--- config.mk ---
export PLATFORM = asap7
export DESIGN_NAME = f_pc_seq_flat
export DESIGN_NICKNAME = d
export VERILOG_FILES = /design/src/rtl/f_pc_seq_pkg.sv /design/src/rtl/f_pc_seq_if.sv /design/src/rtl/f_pc_pend.sv /design/src/rtl/f_pc_seq.sv /design/src/flat_wrapper.sv
export SDC_FILE = /design/constraint.sdc
export NUM_CORES = 1
export LEC_CHECK = 0
export BUFFER_PORTS_ARGS = -buffer_cell BUFx2_ASAP7_75t_R
export CAP_MARGIN = 20
export CELL_PAD_IN_SITES_DETAIL_PLACEMENT = 1
export CELL_PAD_IN_SITES_GLOBAL_PLACEMENT = 2
export CORE_MARGIN = 1
export CORE_UTILIZATION = 39
export CORNER = WC
export CTS_BUF_LIST = BUFx2_ASAP7_75t_R
export DETAILED_ROUTE_END_ITERATION = 7
export PLACE_DENSITY = 0.88
export SETUP_SLACK_MARGIN = 40.0
export SLEW_MARGIN = 40
export SYNTH_ARGS = -nofsm -noshare
export SYNTH_HDL_FRONTEND = slang
export SYNTH_SLANG_ARGS = --single-unit
--- constraint.sdc ---
# times in ps, capacitances in fF
create_clock -name clk -period 1332 [get_ports clk]
set_input_delay 133.2 -clock clk [delete_from_list [all_inputs] [get_ports clk]]
set_output_delay 133.2 -clock clk [all_outputs]
set_load 10 [all_outputs]
--- src/rtl/f_pc_seq_pkg.sv ---
// Shared constants and state encoding for the fetch-stage PC sequencer.
package f_pc_seq_pkg;

    localparam logic [31:0] INITIAL_ADDR = 32'h0000_3000;
    localparam logic [31:0] TRAPPED_ADDR = 32'h0000_4180;

    typedef enum logic [1:0] {
        BOOT = 2'd0,
        RUN  = 2'd1,
        PEND = 2'd2
    } seqState_t;

    // Sequential fetch address; the 32-bit sum wraps naturally.
    function automatic logic [31:0] seqNext(input logic [31:0] pc);
        return pc + 32'd4;
    endfunction

endpackage

--- src/rtl/f_pc_seq_if.sv ---
// Bundle of the sequencer's request inputs and F_PC-facing outputs.
interface f_pc_seq_if;

    logic [31:0] pc;
    logic        stall;
    logic        fetch_ready;
    logic        br_req;
    logic [31:0] br_target;
    logic        eret_req;
    logic [31:0] epc;
    logic        trap_req;
    logic [31:0] npc;
    logic        pc_en;
    logic        trap_out;
    logic        f_flush;
    logic        busy;

    modport master (
        output pc, stall, fetch_ready, br_req, br_target, eret_req, epc, trap_req,
        input  npc, pc_en, trap_out, f_flush, busy
    );

    modport slave (
        input  pc, stall, fetch_ready, br_req, br_target, eret_req, epc, trap_req,
        output npc, pc_en, trap_out, f_flush, busy
    );

endinterface

--- src/rtl/f_pc_pend.sv ---
// One pending-redirect slot: a valid flag plus the target it will replay.
module f_pc_pend (
    input  logic        clk,
    input  logic        reset,
    input  logic        i_set,
    input  logic        i_clear,
    input  logic [31:0] i_target,
    output logic        o_valid,
    output logic [31:0] o_target
);

    logic        r_valid;
    logic [31:0] r_target;

    // A set always rewrites the target so the newest request wins.
    always_ff @(posedge clk or negedge reset) begin
        if (!reset) begin
            r_valid  <= 1'b0;
            r_target <= 32'd0;
        end else if (i_set) begin
            r_valid  <= 1'b1;
            r_target <= i_target;
        end else if (i_clear) begin
            r_valid  <= 1'b0;
        end
    end

    assign o_valid  = r_valid;
    assign o_target = r_target;

endmodule

--- src/rtl/f_pc_seq.sv ---
// Fetch-stage PC sequencer: picks trap, ERET, branch or PC+4 for F_PC.
module f_pc_seq
    import f_pc_seq_pkg::*;
#(
    parameter logic [31:0] INIT_ADDR   = INITIAL_ADDR,
    parameter logic [31:0] TRAP_ADDR   = TRAPPED_ADDR,
    parameter int          BOOT_CYCLES = 2
) (
    input logic      clk,
    input logic      reset,
    f_pc_seq_if.slave bus
);

    localparam logic [3:0] BOOT_LAST = 4'(BOOT_CYCLES - 1);

    seqState_t   r_state;
    logic [3:0]  r_count;

    logic        w_active;
    logic        w_adv;
    logic        w_trap;
    logic        w_brPend;
    logic [31:0] w_brTgtReg;
    logic        w_erPend;
    logic [31:0] w_erTgtReg;
    logic        w_brEff;
    logic        w_erEff;
    logic [31:0] w_brTgt;
    logic [31:0] w_erTgt;
    logic        w_brSet;
    logic        w_erSet;
    logic        w_slotClear;

    assign w_active = (r_state != BOOT);
    assign w_adv    = bus.fetch_ready & ~bus.stall;
    assign w_trap   = w_active & bus.trap_req;

    assign w_brEff  = w_active & (bus.br_req | w_brPend);
    assign w_erEff  = w_active & (bus.eret_req | w_erPend);
    assign w_brTgt  = bus.br_req   ? bus.br_target : w_brTgtReg;
    assign w_erTgt  = bus.eret_req ? bus.epc       : w_erTgtReg;

    // Latch only requests that cannot be taken now; any adv edge either takes
    // the redirect or (branch under an ERET) drops it, and a trap drops both.
    assign w_brSet     = w_active & bus.br_req   & ~w_trap & ~w_adv;
    assign w_erSet     = w_active & bus.eret_req & ~w_trap & ~w_adv;
    assign w_slotClear = w_active & (w_trap | w_adv);

    f_pc_pend u_brSlot (
        .clk      (clk),
        .reset    (reset),
        .i_set    (w_brSet),
        .i_clear  (w_slotClear),
        .i_target (bus.br_target),
        .o_valid  (w_brPend),
        .o_target (w_brTgtReg)
    );

    f_pc_pend u_erSlot (
        .clk      (clk),
        .reset    (reset),
        .i_set    (w_erSet),
        .i_clear  (w_slotClear),
        .i_target (bus.epc),
        .o_valid  (w_erPend),
        .o_target (w_erTgtReg)
    );

    // Boot countdown, then RUN/PEND depending on whether a redirect is waiting.
    always_ff @(posedge clk or negedge reset) begin
        if (!reset) begin
            r_state <= BOOT;
            r_count <= 4'd0;
        end else begin
            case (r_state)
                BOOT: begin
                    r_count <= r_count + 4'd1;
                    if (r_count == BOOT_LAST) begin
                        r_state <= RUN;
                    end
                end
                RUN: begin
                    if (!w_trap && (w_erEff || w_brEff) && !w_adv) begin
                        r_state <= PEND;
                    end
                end
                PEND: begin
                    if (w_trap || w_adv) begin
                        r_state <= RUN;
                    end
                end
                default: r_state <= BOOT;
            endcase
        end
    end

    // Next-PC selection by priority; during a trap F_PC takes TRAP_ADDR itself.
    always_comb begin
        bus.npc      = INIT_ADDR;
        bus.pc_en    = 1'b0;
        bus.trap_out = 1'b0;
        bus.f_flush  = 1'b0;
        bus.busy     = 1'b1;
        if (w_active) begin
            bus.busy     = (r_state == PEND);
            bus.trap_out = w_trap;
            if (w_trap) begin
                bus.npc     = TRAP_ADDR;
                bus.f_flush = 1'b1;
            end else if (w_erEff && w_adv) begin
                bus.npc     = w_erTgt;
                bus.pc_en   = 1'b1;
                bus.f_flush = 1'b1;
            end else if (w_brEff && w_adv) begin
                bus.npc     = w_brTgt;
                bus.pc_en   = 1'b1;
            end else begin
                bus.npc     = seqNext(bus.pc);
                bus.pc_en   = w_adv;
            end
        end
    end

endmodule
--- src/flat_wrapper.sv ---
// flat-port wrapper written by rule: the top's interface ports become plain ports
module f_pc_seq_flat import f_pc_seq_pkg::*;
#(
    parameter logic [31:0] INIT_ADDR   = INITIAL_ADDR,
    parameter logic [31:0] TRAP_ADDR   = TRAPPED_ADDR,
    parameter int          BOOT_CYCLES = 2
)
  (clk, reset, bus_pc, bus_stall, bus_fetch_ready, bus_br_req, bus_br_target, bus_eret_req, bus_epc, bus_trap_req, bus_npc, bus_pc_en, bus_trap_out, bus_f_flush, bus_busy);
  f_pc_seq_if bus_i ();
  input logic clk;
  input logic reset;
  input wire logic [$bits(bus_i.pc)-1:0] bus_pc;
  input wire logic [$bits(bus_i.stall)-1:0] bus_stall;
  input wire logic [$bits(bus_i.fetch_ready)-1:0] bus_fetch_ready;
  input wire logic [$bits(bus_i.br_req)-1:0] bus_br_req;
  input wire logic [$bits(bus_i.br_target)-1:0] bus_br_target;
  input wire logic [$bits(bus_i.eret_req)-1:0] bus_eret_req;
  input wire logic [$bits(bus_i.epc)-1:0] bus_epc;
  input wire logic [$bits(bus_i.trap_req)-1:0] bus_trap_req;
  output wire logic [$bits(bus_i.npc)-1:0] bus_npc;
  output wire logic [$bits(bus_i.pc_en)-1:0] bus_pc_en;
  output wire logic [$bits(bus_i.trap_out)-1:0] bus_trap_out;
  output wire logic [$bits(bus_i.f_flush)-1:0] bus_f_flush;
  output wire logic [$bits(bus_i.busy)-1:0] bus_busy;
  assign bus_i.pc = bus_pc;
  assign bus_i.stall = bus_stall;
  assign bus_i.fetch_ready = bus_fetch_ready;
  assign bus_i.br_req = bus_br_req;
  assign bus_i.br_target = bus_br_target;
  assign bus_i.eret_req = bus_eret_req;
  assign bus_i.epc = bus_epc;
  assign bus_i.trap_req = bus_trap_req;
  assign bus_npc = bus_i.npc;
  assign bus_pc_en = bus_i.pc_en;
  assign bus_trap_out = bus_i.trap_out;
  assign bus_f_flush = bus_i.f_flush;
  assign bus_busy = bus_i.busy;
  f_pc_seq #(.INIT_ADDR(INIT_ADDR), .TRAP_ADDR(TRAP_ADDR), .BOOT_CYCLES(BOOT_CYCLES)) u_core (.clk(clk), .reset(reset), .bus(bus_i));
endmodule
# Word-level counts from Yosys, hierarchy flattened
# Cells that the tools add are included.
totals:
  reg_bits: 72
  out_inout_bits: 36
op_classes:
  add_sub_neg: 2
  eq_ne: 6
  n_mux: 22
  bitwise_logic: 17
  n_reduce_logical: 13
op_table:
  columns: ["operator", "n"]
  rows:
  - ["32-bit two-way mux", 6]
  - ["32-bit by 3-bit adder with 32-bit output, second input constant", 1]
  - ["1-bit two-way mux", 12]
  - ["1-bit AND", 11]
  - ["2-bit two-way mux", 3]
  - ["2-bit by 1-bit != test with 1-bit output, second input constant", 3]
  - ["2-bit one-hot mux with 3 select lines", 1]
  - ["2-bit nonzero test", 3]
  - ["4-bit by 1-bit adder with 4-bit output, second input constant", 1]
  - ["4-bit by 1-bit equality test with 1-bit output, second input constant", 1]
  - ["1-bit logical AND", 4]
  - ["1-bit inverter", 3]
  - ["1-bit bitwise OR", 3]
  - ["3-bit AND reduction", 1]
  - ["2-bit by 1-bit equality test with 1-bit output, second input constant", 1]
  - ["2-bit equality test, second input constant", 1]
  - ["1-bit zero test", 2]
  - ["2-bit zero test", 1]
  - ["1-bit logical OR", 2]

# Longest topological paths before layout
# Gate-level depths: netlist (run 1).
logic_depth:
  word_depth: 7
  ltp_mapped: 10

# Modules after synthesis
# Synthesis (run 1) repeated with hierarchy kept, for this count alone.
hier_totals:
  hier_cells: 680
  hier_area_um2: 82.873
modules_own_cells:
  columns: ["mod", "n_inst", "cells_each", "area_each_um2"]
  rows:
  - ["f_pc_pend", 2, 139, 21.010]
  - ["f_pc_seq", 1, 402, 40.853]

# Worst setup path after synthesis (run 1)
# Ideal clock, no wire load.
synth_path:
  path_type: "reg-to-output"
  startpoint: "register u_core.r_state[0]"
  endpoint: "output bus_npc[14]"
  arrival_time_ps: 535.4
  t_required_ps: 1198.8
  setup_slack_ps: 663.4
  stages_incl_launch_ff: 10
  n_path_buf: 4
  path_cell_list: "DFFASRHQNx1 -> BUFx6f -> NAND2x2 -> AND3x1 -> BUFx6f -> NAND2x1 -> BUFx6f -> BUFx4f -> OA211x2 -> AO22x1"
synth_between:
  elab_chain_cells: 7
synth_lines:
  columns: ["item", "line", "source"]
  rows:
  - ["from (decl)", "f_pc_seq.sv:16", "seqState_t r_state;"]
  - ["from (signal assigned)", "f_pc_seq.sv:72", "r_state <= BOOT;"]
  - ["from (signal assigned)", "f_pc_seq.sv:79", "r_state <= RUN;"]
  - ["from (signal assigned)", "f_pc_seq.sv:84", "r_state <= PEND;"]
  - ["2-bit nonzero test (*)", "f_pc_seq.sv:34", "assign w_active = (r_state != BOOT);"]
  - ["1-bit AND", "f_pc_seq.sv:38", "assign w_brEff = w_active & (bus.br_req | w_brPend);"]
  - ["1-bit logical AND", "f_pc_seq.sv:114", "end else if (w_brEff && w_adv) begin"]
  - ["32-bit two-way mux", "f_pc_seq.sv:114", null]
  - ["32-bit two-way mux", "f_pc_seq.sv:110", "end else if (w_erEff && w_adv) begin"]
  - ["32-bit two-way mux", "f_pc_seq.sv:107", "if (w_trap) begin"]
  - ["32-bit two-way mux (*)", "f_pc_seq.sv:104", "if (w_active) begin"]
  - ["to (decl)", "flat_wrapper.sv:20", "output wire logic [$bits(bus_i.npc)-1:0] bus_npc;"]
# Every way passes the cells marked *; elsewhere a longest branch is shown, timed or not.

# Worst setup path in the final report (run 1)
layout_path:
  startpoint: "register u_core.r_state[0]"
  endpoint: "output bus_npc[9]"
# The elaborated chain is that of the path after synthesis.

==> results of run 1 <==
==> per-layer routing <==
layer  track usage  vias up  part of all wire
M5          0.0328        0             0.049
M6               0        0                 0
M2           0.241     3639              0.40
M7               0        -                 0
M1               -     2420                 -
M3           0.188      423              0.46
M4          0.0260       98             0.088
==> cell families after synthesis <==
family / share of synthesized area
buffers and inverters: 0.0840
xor gates and xnor gates: 0.0601
AOI/OAI and AO/OA: 0.243
and+or+nand+nor: 0.278
other: 0.000535
DFF: 0.334
==> cell usage in the layout (no fill, tap or decap) <==
master and instances:
AND2x2 12, AND3x1 26, AND3x2 1, AND4x1 12
AND4x2 5, AND5x1 5, AND5x2 5, AO21x1 135
AO221x1 3, AO22x1 1, AO31x2 1, AO32x1 5
AOI211x1 1, AOI21x1 3, BUFx10 1, BUFx12 1
BUFx2 149, BUFx3 10, BUFx6f 10, DFFASRHQNx1 72
INVx1 8, INVx2 4, INVx3 1, NAND2x1 21
NAND2x2 3, NAND3x1 1, NOR2x1 122, OA211x2 28
OA21x2 20, OAI21x1 7, OR2x2 11, OR3x1 16
TIEHIx1 72, XNOR2x2 11, XOR2x1 7, XOR2x2 12
==> where the power goes <==
part	switching, W	internal, W	leakage [nW]
clock	0.0000168	0.00000771	14.5
sequential	0.0000230	0.0000859	166
combinational	0.0000859	0.0000728	760
==> worst max path at each step <==
stage	cells after the start	end	slack (ps)	start
4_1_cts	6	bus_npc[9]	412	u_core.r_state[0]
3_3_place_gp	8	bus_npc[9]	502	bus_br_req
6_report	9	bus_npc[9]	398	u_core.r_state[0]
2_1_floorplan	9	bus_npc[14]	663	u_core.r_state[0]
3_5_place_dp	8	bus_npc[9]	528	bus_br_req
5_1_grt	9	bus_npc[9]	362	u_core.r_state[0]
==> final cells by class <==
class | count | area, um^2
tie | 72 | 3.15
clock inverter | 4 | 0.248
clock buffer | 12 | 0.875
inverter | 9 | 0.408
timing repair buffer | 159 | 12.8
multi-input combinational | 474 | 47.5
tap | 106 | 3.09
fill | 1432 | 111
sequential | 72 | 27.3
==> state kept, by name (all words and copies together) (netlist names) <==
register	count
u_core.u_brSlot.o_valid	1
u_core.u_erSlot.o_valid	1
u_core.r_state	2
u_core.u_brSlot.o_target	32
u_core.u_erSlot.o_target	32
u_core.r_count	4
==> per-stage QoR <==
step | cell area [um^2] | hold WS, ps | cells
after detailed placement | 93.4 | 85.1 | 886
after floorplan | 84.8 | 82.5 | 700
final | 95.3 | 21.9 | 908
after global routing | 95.3 | 10.1 | 908
after CTS | 94.6 | 16.5 | 902
after global placement | 92.1 | 87.8 | 878
==> worst reg2reg max path: stages (launching register included) <==
cell and delay, ps:
DFFASRHQNx1 145, AOI21x1 36, OA21x2 50, AND2x2 50, BUFx6f 39, BUFx3 87, NOR2x1 53, AO21x1 39
==> results.toml, run 1 <==
[final_layout]
n_antenna_cell = 0
final_core_util = 0.462
drive_above_1_share = 0.355
final_nets = 900
syn2layout_area_growth_pct = 16.7

[critical_path]
r2r-start = "u_core.r_state[1]"
r2r_slack_ps = 829
path_common_cell = "BUFx3"
crit_family = "simple AND/OR/NAND/NOR gates"
crit_chain = "NAND2x2, AND3x1, BUFx3, BUFx3, NAND2x1, BUFx3, NAND2x1, OA211x2, BUFx2"
cp_max_fo = 38
worst_r2r_path_depth = 7
critPathBufInv = 4
cp-start-kind = "register"
critical_path_class = "register to output pin"
crit_path_end_kind = "output pin"
crit_arrival_ps = 801
required_ps = 1199
crit_path_top_delay_cell = "DFFASRHQNx1"
slowest_delay_ps = 145
rr_endpoint = "u_core.u_erSlot.o_target[26]"

[routing]
wirelength_m2_um = 892
vias_per_cell = 7.25
drc = 0
wl_um = 2210
dr_wl_m3_um = 1020
ant_nets = 0
num_vias = 6580
drt_first_pass_iters = 4
m4WireLength_um = 195
routedWlPerCell_um = 2.44
first_iter_violations = 247

[floorplan]
initial_utilization = 0.396
rows = 53
die_h_um = 16.5
die_w_um = 16.5
coreArea_um2 = 206
die_area_um2 = 271
num_io_pins = 139

[sta]
setup_viol = 0
fin_crit_ps = 934
setup_tns_ps = 0
worst_pin_slew_ps = 179
max_freq_ghz = 1.07
drv_slew = 0
hold_violations = 0
finalWorstSetupSlack_ps = 398
fin_crit_sh = 0.701
relSlewSlack = 0.442
rsz0062_at_grt = "false"
clock_skew_ps = 9.79

[cts]
clk_pin_slew_worst_paths_ps = 52
clock_path_buffers = 2
cts_resized = 0
clock_latency_ps = 100
cts_hold_buf = 0
cts_made_buffers = 9
postCtsSetupBuffers = 0
htree_num_levels = 3
clock-sinks = 72
cts_tree = "built"
clock-root-buffer = "BUFx2"

[logic_synthesis]
avgSynthCellArea_um2 = 0.130
yosysTopAreaCellShare = 0.334
seq_area_frac_synth = 0.334
yosysMostFrequentCell = "AO21x1"
synth_area_leaders = "DFFASRHQNx1, AO21x1, NOR2x1"
synth_common_cells = "AO21x1, NOR2x1, DFFASRHQNx1"
synth_top_area_cell = "DFFASRHQNx1"
syn_inst = 629
netlist_area_um2 = 81.7
synth-main-ff-cell = "DFFASRHQNx1"
yosys.cell_types.count = 35
yosys_warnings = 1
async_flop_share = 1.00
synth-seq-cells = 72

[grt]
grt_pass1_wl_um = 3370
grt_pass1_vias = 6317
grt_max_degree = 40
grt_usage = 0.0994
globalRouteOverflowTotal = 0

[pwr]
total_power_w = 0.000293
powerDensity_nw_per_um2 = 3070
irDropWorstVdd_v = 0.000702
p_leak_nw = 941

[placed_design]
hpwl_um = 1750
io_buffer_count = 138
gp_congestion = 0.572
dpl_worst_slack_ps = 528

[worst_hold_path]
hold_class = "input pin to asynchronous set/reset pin"

[run]
cap_violations = 0

[outcome]
outcome = "completed"
Power figures use the tool's default switching activity.
==> run 2: changes to the inputs <==
Settings changed: ABC_AREA set to 1, CORE_UTILIZATION 39 to 33, PLACE_DENSITY 0.88 to 0.8.
Clock period 1332 ps to 815 ps, I/O delays scaled along.
==> run 2 against run 1 <==
- synthesized cell count is 14% higher
- sequential power up 62%
- first-iteration DRC count decreased by 71%
- via count rose by 8.5%
- clock skew shrank 0.54 ps
- clock power up 83%
- critical endpoint is now bus_npc[4]
- highest routed layer unchanged
==> results.toml, run 2 <==
[critical_path]
cp_max_fo = 16
r2r_slack_ps = 262
crit_arrival_ps = 653
cp-start-kind = "register"
rr_endpoint = "u_core.u_brSlot.o_target[27]"
critical_path_class = "register to output pin"
crit_path_end_kind = "output pin"
required_ps = 734
r2r-start = "u_core.r_state[1]"
worst_r2r_path_depth = 9

[routing]
ant_nets = 0
num_vias = 7141
drc = 0
first_iter_violations = 71
routedWlPerCell_um = 2.17
vias_per_cell = 6.43
drt_first_pass_iters = 3
wl_um = 2410

[logic_synthesis]
synth-main-ff-cell = "DFFASRHQNx1"
seq_area_frac_synth = 0.312
syn_inst = 720
avgSynthCellArea_um2 = 0.122
netlist_area_um2 = 87.6
yosysMostFrequentCell = "NOR2x1"
yosys_warnings = 1
yosysTopAreaCellShare = 0.312
yosys.cell_types.count = 25
synth-seq-cells = 72
synth_area_leaders = "DFFASRHQNx1, NOR2x1, AO21x1"
async_flop_share = 1.00
synth_top_area_cell = "DFFASRHQNx1"
synth_common_cells = "NOR2x1, AO21x1, NAND2x1"

[cts]
cts_resized = 0
cts_hold_buf = 66
cts_tree = "built"
postCtsSetupBuffers = 0
clock-sinks = 72
cts_made_buffers = 9
clock_latency_ps = 101
htree_num_levels = 3
clk_pin_slew_worst_paths_ps = 65
clock-root-buffer = "BUFx2"
clock_path_buffers = 2

[final_layout]
regArea_um2 = 27.3
drive_above_1_share = 0.322
multi_input_area_um2 = 54.5
finalInstanceArea_um2 = 110
final_nets = 1088
n_antenna_cell = 0
most-common-layout-cells = "BUFx2, NOR2x1, AO21x1"
syn2layout_area_growth_pct = 25.5
nFillCells = 1868
layout_commonest_cell = "BUFx2"

[floorplan]
initial_utilization = 0.333
die_h_um = 18.3
rows = 60
num_io_pins = 139
die_w_um = 18.3
coreArea_um2 = 263
die_area_um2 = 334

[pwr]
irDropWorstVdd_v = 0.00133
p_leak_nw = 1060
powerDensity_nw_per_um2 = 4470
total_power_w = 0.000491

[sta]
finalWorstSetupSlack_ps = 80.1
max_freq_ghz = 1.36
fin_crit_ps = 735
fin_hold_ws_ps = 23.6
setup_tns_ps = 0
clock_skew_ps = 9.25
hold_violations = 0
setup_viol = 0
drv_slew = 0
worst_pin_slew_ps = 171
relSlewSlack = 0.467
fin_crit_sh = 0.902
rsz0062_at_grt = "false"

[placed_design]
io_buffer_count = 138
hpwl_um = 1920
dpl_worst_slack_ps = 194
gp_congestion = 0.561
placedInstanceArea_um2 = 102

[grt]
globalRouteOverflowTotal = 0
grt_pass1_wl_um = 3640
grt_usage = 0.0867
grt_max_degree = 66
grt_pass1_vias = 6793

[worst_hold_path]
whs_endpoint = "u_core.u_brSlot.o_target[14]"
min_from = "bus_br_target[14]"
hold_class = "input pin to register"
whs_path_depth = 3

[outcome]
outcome = "completed"

[run]
cap_violations = 0
## run 2: cell type report
type / count / area share
tie: 72 / 0.0287
multi-input combinational: 558 / 0.496
clock buffer: 9 / 0.00597
tap: 120 / 0.0318
sequential: 72 / 0.248
timing repair buffer: 225 / 0.164
clock inverter: 7 / 0.00531
inverter: 47 / 0.0194
## run 2: report_power, final
group,switching [W],total [W],internal [W]
clock,0.0000327,0.0000449,0.0000122
combinational,0.000151,0.000270,0.000118
sequential,0.0000336,0.000177,0.000143
## run 2: cell families (layout without fill, tap and decap cells)
family,after synthesis,after routing,synth area share
and+or+nand+nor,282,282,0.301
AOI/OAI and AO/OA,261,261,0.294
buffers and inverters,89,288,0.0653
DFF,72,72,0.312
xor gates and xnor gates,15,15,0.0275
other,1,72,0.000500
## run 2: per-layer routing
layer / wire length (um) / vias to the layer above / share of wire / global-route usage
M1: - / 2823 / - / -
M2: 982 / 3946 / 0.41 / 0.201
M3: 1170 / 290 / 0.49 / 0.172
M4: 154 / 82 / 0.064 / 0.0228
M5: 99 / 0 / 0.041 / 0.0276
M6: 0 / 0 / 0 / 0
M7: 0 / - / 0 / 0
## run 2: worst max path at each step
stage | start | slack [ps] | to
2_1_floorplan | u_core.r_state[0] | 200 | bus_npc[23]
3_3_place_gp | u_core.r_state[1] | 177 | bus_npc[18]
3_5_place_dp | u_core.r_state[1] | 194 | bus_npc[18]
4_1_cts | u_core.r_state[1] | 61 | bus_npc[18]
5_1_grt | u_core.r_state[1] | 43 | bus_npc[1]
6_report | u_core.r_state[1] | 80 | bus_npc[4]
## run 2: per-stage QoR
stage / utilization / instances
final: 0.417 / 1110
after CTS: 0.409 / 1099
after global placement: 0.385 / 1015
after global routing: 0.417 / 1110
after detailed placement: 0.386 / 1017
after floorplan: - / 791
## run 2: worst max-delay path, stage by stage (launching register included)
cell,delay [ps]
DFFASRHQNx1,141
NAND2x2,64
AND2x4,72
INVx1,59
BUFx6f,47
BUFx3,34
AO21x1,40
AOI21x1,19
BUFx2,64
==> run 3: changes to the inputs <==
Settings changed: REMOVE_ABC_BUFFERS set to 1.
==> run 3 against run 2 <==
- final cell count hardly changed
- global-route usage down 0.33 points
- total power fell by 1.2%
- die area unchanged
- clock skew rose by 0.34 ps
- first-iteration DRC count up 83%
- clock power grew 1%
- setup slack worse by 4.2 ps
- clock-buffer cell count stayed put
- sequential power about the same
- utilization fell by 0.066 points
- via count about the same
- largest cell class unchanged
- highest routed layer unchanged
==> results.toml, run 3 (same netlist as run 2, synthesis figures left out) <==
[floorplan]
die_h_um = 18.3
rows = 60
die_w_um = 18.3
die_area_um2 = 334
num_io_pins = 139
coreArea_um2 = 263
initial_utilization = 0.333

[critical_path]
crit_family = "buffers and inverters"
r2r_slack_ps = 217
required_ps = 734
cp_max_fo = 49
worst_r2r_path_depth = 6
r2r-start = "u_core.r_state[1]"
crit_path_end_kind = "output pin"
setup.worst_path.start = "u_core.r_state[1]"
crit_path_top_delay_cell = "DFFASRHQNx1"
crit_chain = "NAND2x2, AND2x2, OAI21x1, BUFx5, NOR2x1, AO21x1, AOI21x1, BUFx2"
cp-start-kind = "register"
rr_endpoint = "u_core.u_erSlot.o_target[28]"
crit_arrival_ps = 658
critical_path_class = "register to output pin"
slowest_delay_ps = 135
critPathBufInv = 2

[cts]
cts_resized = 0
clock-root-buffer = "BUFx2"
postCtsSetupBuffers = 0
cts_tree = "built"
clk_pin_slew_worst_paths_ps = 69
cts_hold_buf = 65
clock_path_buffers = 2
clock_latency_ps = 104
cts_made_buffers = 9
clock-sinks = 72
htree_num_levels = 3

[final_layout]
syn2layout_area_growth_pct = 25.3
regArea_um2 = 27.3
layout_commonest_cell = "BUFx2"
most-common-layout-cells = "BUFx2, NOR2x1, AO21x1"
multi_input_area_um2 = 54.5
final_nets = 1089
n_antenna_cell = 0
nFillCells = 1828
drive_above_1_share = 0.324

[placed_design]
gp_congestion = 0.546
io_buffer_count = 138
hpwl_um = 1770

[sta]
worst_pin_slew_ps = 193
fin_crit_ps = 739
hold_violations = 0
drv_slew = 0
fin_hold_ws_ps = 19.0
max_freq_ghz = 1.35
rsz0062_at_grt = "false"
fin_crit_sh = 0.907
clock_skew_ps = 9.59
relSlewSlack = 0.397
setup_viol = 0

[worst_hold_path]
whs_path_depth = 3
hold_class = "input pin to register"
whs_endpoint = "u_core.u_erSlot.o_target[22]"
min_from = "bus_epc[22]"

[routing]
first_iter_violations = 130
wl_um = 2300
dr_wl_m3_um = 1070
wirelength_m2_um = 960
topRoutingLayerUsed = "M5"
drc = 0
vias_per_cell = 6.43
ant_nets = 0
drt_first_pass_iters = 4
num_vias = 7139
routedWlPerCell_um = 2.07
m4WireLength_um = 136

[grt]
globalRouteOverflowTotal = 0
grt_usage = 0.0834
grt_pass1_wl_um = 3570
grt_max_degree = 50
grt_pass1_vias = 6983

[pwr]
total_power_w = 0.000486
p_leak_nw = 1040
irDropWorstVdd_v = 0.00191
powerDensity_nw_per_um2 = 4430

[outcome]
outcome = "completed"

[run]
cap_violations = 0
## run 3: worst register-to-register path: stages, from the launching register on
cell	delay (ps)
DFFASRHQNx1	140
NAND2x2	64
AND2x4	80
NAND2x2	33
NOR2x1	72
BUFx3	115
AO21x1	68
## run 3: layer usage
metal | track usage | up-vias
M1 | - | 2825
M2 | 0.192 | 3929
M3 | 0.161 | 295
M4 | 0.0209 | 90
M5 | 0.0360 | 0
M6 | 0 | 0
M7 | 0 | -
## run 3: final cells by class
cell class	instances	area share
flip-flops and latches	72	0.249
well taps	120	0.0319
inverters	47	0.0195
multi-input cells	558	0.497
repair buffers	226	0.161
tie cells	72	0.0287
clock inverters	7	0.00691
clock buffers	9	0.00598
## run 3: worst max path at each step
stage / to / slack [ps] / cells past startpoint
after global routing: bus_npc[16] / 42 / 8
after CTS: bus_npc[12] / 80 / 8
after floorplan: bus_npc[0] / -70 / 6
final: bus_npc[2] / 76 / 8
after detailed placement: bus_npc[12] / 211 / 8
after global placement: bus_npc[18] / 211 / 8
## run 3: through the flow
step | std cells | cell area (um^2) | util | worst slack [ps] | TNS (ps)
2_1_floorplan | 749 | 87.1 | - | -70.1 | -1016
3_3_place_gp | 1017 | 101 | 0.385 | 211 | 0
3_5_place_dp | 1023 | 102 | 0.388 | 211 | 0
4_1_cts | 1104 | 108 | 0.412 | 79.5 | 0
5_1_grt | 1111 | 110 | 0.417 | 42.0 | 0
6_report | 1111 | 110 | 0.417 | 75.8 | 0
## run 3: power breakdown
| part | total, W | switching (W) | internal (W) |
|---|---|---|---|
| sequential | 0.000177 | 0.0000338 | 0.000143 |
| clock | 0.0000455 | 0.0000335 | 0.0000120 |
| combinational | 0.000263 | 0.000146 | 0.000116 |
| total | 0.000486 | 0.000214 | 0.000271 |
